<file path="config.mk">
export PLATFORM = asap7
export DESIGN_NAME = block_mem_loader
export DESIGN_NICKNAME = d
export VERILOG_FILES = /design/src/rtl/block_mem_loader.sv
export SDC_FILE = /design/constraint.sdc
export NUM_CORES = 1
export LEC_CHECK = 0
export BUFFER_PORTS_ARGS = -buffer_cell BUFx2_ASAP7_75t_R
export CAP_MARGIN = 20
export CORE_ASPECT_RATIO = 1.5
export CORE_MARGIN = 1
export CORE_UTILIZATION = 45
export CORNER = TC
export CTS_BUF_LIST = BUFx2_ASAP7_75t_R
export CTS_CLUSTER_DIAMETER = 30
export DETAILED_ROUTE_END_ITERATION = 10
export GPL_ROUTABILITY_DRIVEN = 0
export GPL_TIMING_DRIVEN = 0
export HOLD_SLACK_MARGIN = 10.0
export PLACE_DENSITY_LB_ADDON = 0.1
export SYNTH_ARGS = -nofsm -noshare
export SYNTH_HDL_FRONTEND = slang
export SYNTH_SLANG_ARGS = --single-unit
</file>
<file path="constraint.sdc">
# times in ps, capacitances in fF
create_clock -name clock -period 660 [get_ports clock]
set_input_delay 66 -clock clock [delete_from_list [all_inputs] [get_ports clock]]
set_output_delay 66 -clock clock [all_outputs]
set_load 0.5 [all_outputs]
</file>
<file path="src/rtl/block_mem_loader.sv">
// block_mem_loader: writes one 8-line raster strip into block memory in block-major order; ports clock/reset, in_valid/in_ready/in_data, wr_en/wr_addr/wr_data, strip_done/strip_count, strip_release
module block_mem_loader #(
    parameter int BLOCKS = 32,
    parameter int AW     = 11
) (
    input  logic          clock,
    input  logic          reset,
    input  logic          in_valid,
    output logic          in_ready,
    input  logic [31:0]   in_data,
    output logic          wr_en,
    output logic [AW-1:0] wr_addr,
    output logic [31:0]   wr_data,
    output logic          strip_done,
    input  logic          strip_release,
    output logic [31:0]   strip_count
);
    localparam int XW = AW - 3;
    typedef enum logic {LOAD, FULL} state_t;
    state_t state, state_next;
    logic [XW-1:0] x;
    logic [2:0] y;
    logic xfer, x_last, strip_last, last_q;
    always_comb begin
        in_ready   = state == LOAD;
        xfer       = in_valid && in_ready;
        x_last     = x == XW'(BLOCKS * 8 - 1);
        strip_last = xfer && x_last && y == 3'd7;
        state_next = strip_last ? FULL : (state == FULL && strip_release) ? LOAD : state;
    end
    always_ff @(posedge clock) begin
        if (reset) begin
            state       <= LOAD;
            x           <= '0;
            y           <= '0;
            wr_en       <= 1'b0;
            wr_addr     <= '0;
            wr_data     <= '0;
            last_q      <= 1'b0;
            strip_done  <= 1'b0;
            strip_count <= '0;
        end else begin
            state       <= state_next;
            x           <= xfer ? (x_last ? '0 : x + XW'(1)) : x;
            y           <= (xfer && x_last) ? y + 3'd1 : y;
            wr_en       <= xfer;
            wr_addr     <= xfer ? ({x & ~XW'(7), 3'b000} | AW'({y, x[2:0]})) : wr_addr;
            wr_data     <= xfer ? in_data : wr_data;
            last_q      <= strip_last;
            strip_done  <= last_q;
            strip_count <= last_q ? strip_count + 32'd1 : strip_count;
        end
    end
endmodule

</file>
<file path="asap7_excerpts/config.mk">
# Excerpt of asap7/config.mk
# The design's config.mk overrides what is set with ?=.
export DONT_USE_CELLS          = *x1p*_ASAP7* *xp*_ASAP7*
export DONT_USE_CELLS          += SDF* ICG*
export IO_PLACER_H             ?= M4
export IO_PLACER_V             ?= M5
export PLACE_DENSITY ?= 0.60
export MIN_ROUTING_LAYER       ?= M2
export MIN_CLK_ROUTING_LAYER   ?= M4
export MAX_ROUTING_LAYER       ?= M7
</file>
<file path="asap7_excerpts/tech.lef">
# Excerpt of asap7/lef/asap7_tech_1x_201209.lef
LAYER M1
  TYPE ROUTING ;
  DIRECTION VERTICAL ;
  PITCH 0.036 ;
  WIDTH 0.018 ;
END M1
LAYER M2
  TYPE ROUTING ;
  DIRECTION HORIZONTAL ;
  WIDTH 0.018 ;
  PITCH 0.045 0.036 ;
END M2
LAYER M3
  TYPE ROUTING ;
  DIRECTION VERTICAL ;
  PITCH 0.036 ;
  WIDTH 0.018 ;
END M3
LAYER M4
  TYPE ROUTING ;
  DIRECTION HORIZONTAL ;
  PITCH 0.048 ;
  WIDTH 0.024 ;
END M4
LAYER M5
  TYPE ROUTING ;
  DIRECTION VERTICAL ;
  PITCH 0.048 ;
  WIDTH 0.024 ;
END M5
LAYER M6
  TYPE ROUTING ;
  DIRECTION HORIZONTAL ;
  PITCH 0.064 ;
  WIDTH 0.032 ;
END M6
LAYER M7
  TYPE ROUTING ;
  DIRECTION VERTICAL ;
  PITCH 0.064 ;
  WIDTH 0.032 ;
  TYPE ROUTING ;
  DIRECTION VERTICAL ;
END M7
# Excerpt of asap7/lef/asap7sc7p5t_28_R_1x_220121a.lef
SITE asap7sc7p5t
  CLASS CORE ;
  SIZE 0.054 BY 0.270 ;
END asap7sc7p5t
</file>
<file path="asap7_excerpts/setRC.tcl">
# Excerpt of asap7/setRC.tcl
# Resistance in kohm and capacitance in fF, per um of wire. Final timing uses extracted values instead.
set_layer_rc -layer M2 -resistance 4.62311E-02 -capacitance 1.84542E-01
set_layer_rc -layer M3 -resistance 3.63251E-02 -capacitance 1.53955E-01
set_layer_rc -layer M4 -resistance 2.03083E-02 -capacitance 1.89434E-01
set_layer_rc -layer M5 -resistance 1.93005E-02 -capacitance 1.71593E-01
set_layer_rc -layer M6 -resistance 1.18619E-02 -capacitance 1.76146E-01
set_layer_rc -layer M7 -resistance 1.25311E-02 -capacitance 1.47030E-01
set_wire_rc -signal -resistance 3.23151E-02 -capacitance 1.73323E-01
set_wire_rc -clock -resistance 5.13971E-02 -capacitance 1.44549E-01
</file>
<file path="asap7_excerpts/cells.lib">
/* Excerpt of the cell library that the flow read, with its values unchanged. Cells: for some kinds
   of gate, the type with the most instances after synthesis. It also covers part of the worst setup
   path after layout. Some of that path's arcs have their delay table, in full. Further tables are
   examples, with their first few index points only. Units and nominal conditions, the same in each
   file, are given once. Other cells, attributes and tables are omitted. */
/* asap7/lib/NLDM/asap7sc7p5t_INVBUF_RVT_TT_nldm_220122.lib.gz */
library (asap7sc7p5t_INVBUF_RVT_TT_nldm_211120) {
  delay_model : table_lookup;
  capacitive_load_unit (1,ff);
  leakage_power_unit : "1pW";
  time_unit : "1ps";
  voltage_unit : "1V";
  input_threshold_pct_fall : 50;
  input_threshold_pct_rise : 50;
  nom_temperature : 25;
  nom_voltage : 0.7;
  output_threshold_pct_fall : 50;
  output_threshold_pct_rise : 50;
  slew_lower_threshold_pct_fall : 10;
  slew_lower_threshold_pct_rise : 10;
  slew_upper_threshold_pct_fall : 90;
  slew_upper_threshold_pct_rise : 90;
  operating_conditions (PVT_0P7V_25C) {
    process : 1;
    temperature : 25;
    voltage : 0.7;
  }
  lu_table_template (delay_template_7x7_x1) {
    variable_1 : input_net_transition;
    variable_2 : total_output_net_capacitance;
  }
  cell (BUFx6f_ASAP7_75t_R) {
    area : 0.1458;
    pin (Y) {
      direction : output;
      function : "A";
      max_capacitance : 184.32;
      timing () {
        related_pin : "A";
        timing_sense : positive_unate;
        timing_type : combinational;
        cell_fall (delay_template_7x7_x1) {
          index_1 ("5, 10, 20, 40, 80, 160, 320");
          index_2 ("2.88, 5.76, 11.52, 23.04, 46.08, 92.16, 184.32");
          values ( \
            "15.8558, 18.1043, 21.8641, 28.5753, 41.4033, 66.7055, 117.228", \
            "17.6858, 19.9362, 23.7036, 30.4251, 43.2495, 68.5685, 119.083", \
            "21.2604, 23.4789, 27.2467, 33.9522, 46.7578, 72.028, 122.543", \
            "27.2737, 29.6023, 33.501, 40.2615, 53.0502, 78.4474, 128.971", \
            "35.5785, 38.1133, 42.1747, 49.1103, 61.9839, 87.2891, 137.748", \
            "46.8189, 49.6562, 54.0969, 61.3466, 74.2953, 99.6163, 150.213", \
            "62.2754, 65.5446, 70.569, 78.3292, 91.6669, 116.761, 167" \
          );
        }
      }
    }
    pin (A) {
      direction : input;
      capacitance : 1.20287;
    }
  }
  cell (INVx1_ASAP7_75t_R) {
    area : 0.04374;
    leakage_power () {
      value : 51.1588;
    }
    pin (Y) {
      direction : output;
      function : "!A";
      max_capacitance : 46.08;
    }
    pin (A) {
      direction : input;
      capacitance : 0.619928;
    }
  }
}
/* asap7/lib/NLDM/asap7sc7p5t_OA_RVT_TT_nldm_211120.lib.gz */
library (asap7sc7p5t_OA_RVT_TT_nldm_211120) {
  cell (OA211x2_ASAP7_75t_R) {
    area : 0.11664;
    leakage_power () {
      value : 158.446;
    }
    pin (Y) {
      direction : output;
      function : "(A1 * B * C) + (A2 * B * C)";
      max_capacitance : 92.16;
    }
    pin (A1) {
      direction : input;
      capacitance : 0.488092;
    }
    pin (A2) {
      direction : input;
      capacitance : 0.516908;
    }
    pin (B) {
      direction : input;
      capacitance : 0.393812;
    }
    pin (C) {
      direction : input;
      capacitance : 0.404454;
    }
  }
}
/* asap7/lib/NLDM/asap7sc7p5t_SEQ_RVT_TT_nldm_220123.lib */
library (asap7sc7p5t_SEQ_RVT_TT_nldm_220123) {
  power_lut_template (passive_power_template_7x1) {
    variable_1 : input_transition_time;
  }
  cell (DFFHQNx1_ASAP7_75t_R) {
    area : 0.2916;
    leakage_power () {
      value : 229.737;
    }
    pin (QN) {
      direction : output;
      function : "IQN";
      max_capacitance : 46.08;
    }
    pin (CLK) {
      direction : input;
      capacitance : 0.474736;
      internal_power () {
        when : "(!D * !QN)";
        fall_power (passive_power_template_7x1) {
          index_1 ("5, 10");
          values ( \
            "0.573837, 0.570405" \
          );
        }
      }
    }
    pin (D) {
      direction : input;
      capacitance : 0.558822;
    }
    ff (IQN,IQNN) {
      clocked_on : "CLK";
      next_state : "!D";
    }
  }
}
/* asap7/lib/NLDM/asap7sc7p5t_SIMPLE_RVT_TT_nldm_211120.lib.gz */
library (asap7sc7p5t_SIMPLE_RVT_TT_nldm_211120) {
  lu_table_template (delay_template_7x7_x1) {
    variable_1 : input_net_transition;
    variable_2 : total_output_net_capacitance;
  }
  cell (NAND2x1_ASAP7_75t_R) {
    area : 0.08748;
    leakage_power () {
      value : 91.2355;
    }
    pin (Y) {
      direction : output;
      function : "(!A) + (!B)";
      max_capacitance : 46.08;
    }
    pin (A) {
      direction : input;
      capacitance : 0.990183;
    }
    pin (B) {
      direction : input;
      capacitance : 0.990331;
    }
  }
  cell (OR3x1_ASAP7_75t_R) {
    area : 0.08748;
    pin (Y) {
      direction : output;
      function : "(A) + (B) + (C)";
      max_capacitance : 46.08;
      timing () {
        related_pin : "C";
        timing_sense : positive_unate;
        timing_type : combinational;
        cell_fall (delay_template_7x7_x1) {
          index_1 ("5, 10, 20, 40, 80, 160, 320");
          index_2 ("0.72, 1.44, 2.88, 5.76, 11.52, 23.04, 46.08");
          values ( \
            "27.9606, 31.5357, 37.4773, 47.77, 66.8839, 104.335, 178.991", \
            "29.074, 32.6708, 38.621, 48.8835, 68.0187, 105.477, 180.134", \
            "31.1625, 34.7543, 40.6799, 50.9759, 70.111, 107.56, 182.219", \
            "34.8504, 38.4776, 44.4442, 54.7112, 73.8859, 111.315, 185.969", \
            "40.131, 43.9123, 50.0861, 60.5315, 79.814, 117.305, 191.944", \
            "47.9471, 51.9898, 58.5046, 69.3361, 88.8213, 126.511, 201.259", \
            "60.1479, 64.6324, 71.6151, 82.9485, 102.859, 140.383, 215.225" \
          );
        }
      }
    }
    pin (A) {
      direction : input;
      capacitance : 0.591509;
    }
    pin (B) {
      direction : input;
      capacitance : 0.553062;
    }
    pin (C) {
      direction : input;
      capacitance : 0.553348;
    }
  }
}
</file>
After elaboration in Yosys (flattened, before gate mapping)
Cells that the tools add are included.
{"block": "totals", "regBits": 90, "input_bits": 36, "output_inout_bits": 78, "wordCells": 24}
{"block": "classes", "n_addsub": 3, "n_eq_ne": 2, "mux": 3, "bitwise": 2, "n_reduce_logical": 5}
{"operator": "$add 32x1->32 const B", "n": 1}
{"operator": "$or 11x6->11", "n": 1}
{"operator": "$add 8x1->8 const B", "n": 1}
{"operator": "$eq 8x8->1 const B", "n": 1}
{"operator": "$mux 8", "n": 1}
{"operator": "$logic_and 1x1->1", "n": 4}
{"operator": "$add 3x1->3 const B", "n": 1}
{"operator": "$eq 3x3->1 const B", "n": 1}
{"operator": "$mux 1", "n": 2}
{"operator": "$reduce_bool 2->1", "n": 1}
{"operator": "$not 1->1", "n": 1}

Logic depth before layout (Yosys ltp)
{"block": "logic_depth", "word_depth": 5, "ltp_mapped": 7, "depth_no_buf": 5}

Worst setup path after synthesis
Ideal clock, no wire load.
{"block": "synth_timing", "kind": "flip-flop to flip-flop", "start": "register last_q", "end": "register strip_count[23]", "setup_time_ps": 6.8, "arrival_ps": 311.5, "required_ps": 653.2, "slack_ps": 341.8, "stages_incl_launch_ff": 7, "synth_period_minus_slack_ps": 318.2, "path_cell_list": "DFFHQNx1 OR5x1 OR4x1 OR3x1 BUFx6f OR3x1 OA211x2"}
{"item": "start: declaration", "line": "23", "rtl": "logic xfer, x_last, strip_last, last_q;"}
{"item": "start signal: assignment", "line": "49", "rtl": "last_q <= strip_last;"}
{"item": "end signal: assignment", "line": "51", "rtl": "strip_count <= last_q ? strip_count + 32'd1 : strip_count;"}
{"item": "end: declaration", "line": "16", "rtl": "output logic [31:0] strip_count"}

The excerpt's cells in the synthesized netlist
{"lib_cell": "DFFHQNx1", "n": 90, "area_um2": 26.244}
{"lib_cell": "INVx1", "n": 89, "area_um2": 3.893}
{"lib_cell": "NAND2x1", "n": 61, "area_um2": 5.336}
{"lib_cell": "OA211x2", "n": 46, "area_um2": 5.365}
{"lib_cell": "OR3x1", "n": 20, "area_um2": 1.750}
{"lib_cell": "BUFx6f", "n": 1, "area_um2": 0.146}
{"lib_cell": "types not in the excerpt (17)", "n": 113, "area_um2": 11.241}
{"lib_cell": "all cells", "n": 420, "area_um2": 53.975}

Worst setup path after layout, arc by arc
Loads are pin plus wire capacitance. Wire resistance can move a delay away from a plain table lookup.
{"block": "layout_launch", "kind": "flip-flop to flip-flop", "launch_clk_at_ps": 65.4}
{"lib_cell": "DFFHQNx1", "arc": "CLK -> QN", "edge_in_out": "rise -> fall", "wire_delay_in_ps": 0.0, "input_transition_ps": 40.0, "fanout": 5, "output_load_fF": 5.29, "cell_delay_ps": 79.7}
{"lib_cell": "OR5x1", "arc": "A -> Y", "edge_in_out": "fall -> fall", "wire_delay_in_ps": 0.5, "input_transition_ps": 52.3, "fanout": 7, "output_load_fF": 5.18, "cell_delay_ps": 68.6}
{"lib_cell": "OR4x1", "arc": "C -> Y", "edge_in_out": "fall -> fall", "wire_delay_in_ps": 1.1, "input_transition_ps": 49.8, "fanout": 6, "output_load_fF": 4.91, "cell_delay_ps": 62.5}
{"lib_cell": "OR3x1", "arc": "C -> Y", "edge_in_out": "fall -> fall", "wire_delay_in_ps": 1.0, "input_transition_ps": 44.9, "fanout": 1, "output_load_fF": 1.25, "cell_delay_ps": 38.1}
{"lib_cell": "BUFx6f", "arc": "A -> Y", "edge_in_out": "fall -> fall", "wire_delay_in_ps": 0.1, "input_transition_ps": 16.1, "fanout": 10, "output_load_fF": 9.61, "cell_delay_ps": 24.0}
{"lib_cell": "OR3x1", "arc": "C -> Y", "edge_in_out": "fall -> fall", "wire_delay_in_ps": 1.6, "input_transition_ps": 17.6, "fanout": 2, "output_load_fF": 1.55, "cell_delay_ps": 34.7}
{"lib_cell": "OA211x2", "arc": "B -> Y", "edge_in_out": "fall -> fall", "wire_delay_in_ps": 0.0, "input_transition_ps": 18.4, "fanout": 1, "output_load_fF": 0.72, "cell_delay_ps": 37.6}
{"block": "layout_capture", "arrival_ps": 415.0, "required_ps": 729.5, "slack_ps": 314.5}

==> results.md <==
- Initial core utilization: 0.458
- CP arrival: ~420 ps
- Critical path launch point type: flip-flop
- Post-layout min period: ~350 ps
- Share of layout cells above drive strength 1: 0.403
- Rows: 49
- CTS tree: done
- Largest net degree at the start of global routing: 15
- M2 Track Usage GR: 0.159
- Hold_buf cts: 0
- ANT cells: 0
- Run status: finished, final reports clean
- Crit share post-route: 0.524
- Filler-free cell count of the finished design: roughly 650
- Area share of fa/ha/maj cells after synthesis: 0
- R2R setup slack: roughly 310 ps
- ANT nets after route: 0
- Max-slew headroom: 0.788
- Vias in the first global route: 3,887
- Fin Setup TNS: 0 ps
- DRT iter0 DRCs: between 100 and 150
- H-tree depth: 3
- Synthesized flop and latch total: 90
- Die height: around 15 um
- RSZ-0062 raised after global routing: no
- Boundary Pins: roughly 110
- Syn. warnings: 1
- CORE AREA: around 120 um2
- # DRC: 0
- M3 Use GR: 0.152
- Area of the mapped netlist: approximately 54 um2
- VDD IR-drop max: a little over 1000 uV
- Worst setup EP type: flip-flop
- Req. time, crit path: ~730 ps
- DP HPWL: approximately 800 um
- Grt total ovfl: 0
- Footprint of the multi-input gates: around 22 um2
- Post-synthesis compound-gate area fraction: 0.157
- Seq/Total Area, Yosys: 0.486
- Simple-Gate Fraction of Synth Area: 0.236
- CTS max path bufs: 2
- Average cell area after synthesis: 0.129 um2
- Main combinational cell family by area after synthesis: simple AND/OR/NAND/NOR gates
- Leak: a little under 60 nW
- Via count: ~3,900
- Post-synthesis cell count: 420
- WL per Instance: between 1.5 and 2 um
- Seq. cell area: 26.2 um2
- Commonest non-fill, non-tap cell in the layout: BUFx2
- Die area: 169 um2
- Post_cts resized: 0
- CP max FO: 10
- Clock sink count: 90
- Final Skew: ~7.5 ps
- First-pass GRT wire length: 1720 um
- # fillers: 705
- Post-synthesis to final-layout area growth: 22.7%
- TritonRoute pass-1 iters: 4
- Top Usage Layer GRT: M2
- Final Max Slew Viols: 0
- Power density over cell area: slightly above 4000 nW/um2
- Nets: between 500 and 600
- Root buf cell: BUFx2
- Max-cap check violation count: 0
- GRT M4 Usage: 0.0285
- CTS clock-pin slew for the worst setup and hold paths: around 41 ps
- Hold WC Path Type: in -> reg
- DIE WIDTH: roughly 11 um
- Worst-Margin Slew: roughly 70 ps
- Cell variety after synth: 23
- Worst setup path category: reg -> reg
- Setup violations, final: 0
- Tot GR Track Use: 0.0766
- Post-CTS setup repair buffer count: 0
- Commonest non-fill, non-tap cells in the layout: BUFx2 (144), DFFHQNx1 (90), INVx1 (89)
- DRT Wirelength: between 1000 and 1500 um
- Worst skew pair latency: ~70 ps
- Inst Count DP: between 600 and 700
- # port buffers: ~110
- Fin. Hold Viols: 0
- Total CTS buffers: 9
- Fmax: approximately 2900 MHz
- XOR/XNOR Fraction of Synth Area: 0.0178
- Synth Net Count: between 400 and 500
- Vias/cell: about 6.0
==> through the flow <==
| stage | setup WS, ps | hold slack [ps] | utilization | area, um2 | total power, W |
|---|---|---|---|---|---|
| floorplan | 342 | 54.6 | - | 54.0 | 0.000193 |
| global placement | 319 | 56.4 | 0.552 | 65.1 | 0.000205 |
| detailed placement | 317 | 56.7 | 0.552 | 65.1 | 0.000205 |
| CTS | 314 | 15.6 | 0.562 | 66.2 | 0.000272 |
| global route | 305 | 11.7 | 0.562 | 66.2 | 0.000278 |
| finish | 314 | 18.0 | 0.562 | 66.2 | 0.000270 |
==> registers in the layout (all words and copies together), names as in the netlist <==
name,cells
strip_count,32
wr_data,32
wr_addr,11
x,8
y,3
last_q,1
state,1
strip_done,1
wr_en,1
==> kinds of logic after synthesis <==
group,after synthesis
xor+xnor,6
compound gates,72
simple gates,141
flops,90
buf+inv,111
==> worst paths after layout <==
| check | cells past startpoint | to | from |
|---|---|---|---|
| setup / recovery | 6 | strip_count[23]$_SDFFE_PP0P_ | last_q$_SDFF_PP0_ |
| setup reg to reg | 6 | strip_count[23]$_SDFFE_PP0P_ | last_q$_SDFF_PP0_ |
| hold / removal | 3 | state$_SDFFE_PP0P_ | strip_release |
| hold reg to reg | 1 | strip_count[18]$_SDFFE_PP0P_ | strip_count[18]$_SDFFE_PP0P_ |
==> area by class of cell <==
cell class                      count  area share
Buffer                             22      0.0253
Clock buffer                       10      0.0110
Clock inverter                      6     0.00617
Inverter                           89      0.0588
Multi-Input combinational cell    219       0.335
Sequential cell                    90       0.396
Tap cell                           98      0.0432
Timing Repair Buffer              113       0.124
==> synth_stat cells <==
cell type	count	share of area
OR5x1	3	0.0065
OAI22x1	1	0.0027
AOI221x1	1	0.0038
BUFx6f	1	0.0027
AOI211x1	1	0.0032
DFFHQNx1	90	0.49
AND2x2	7	0.011
NAND2x1	61	0.099
INVx1	89	0.072
OR3x1	20	0.032
XNOR2x2	5	0.015
AO21x1	2	0.0032
AOI21x1	7	0.015
OR2x2	8	0.013
OA21x2	3	0.0057
BUFx2	21	0.028
AND3x1	23	0.037
OR4x1	11	0.021
OA211x2	46	0.099
NOR2x1	6	0.0097
XOR2x2	1	0.0030
NOR3x1	2	0.0059
OAI21x1	11	0.024
==> metal layers <==
metal / wire length, um / vias to the layer above
M7: 0 / -
M6: 0 / 0
M5: 55 / 0
M4: 90 / 65
M3: 497 / 229
M2: 402 / 1976
M1: - / 1598
==> report_power, final <==
part / switching, W / internal, W
clock: 0.0000541 / 0.0000185
sequential: 0.00000393 / 0.000165
combinational: 0.0000126 / 0.0000157
==> critical path: stages, from the launching register on <==
cell and delay (ps):
DFFHQNx1 80, OR5x1 69, OR4x1 63, OR3x1 38
BUFx6f 24, OR3x1 35, OA211x2 38
Power figures use the tool's default switching activity.
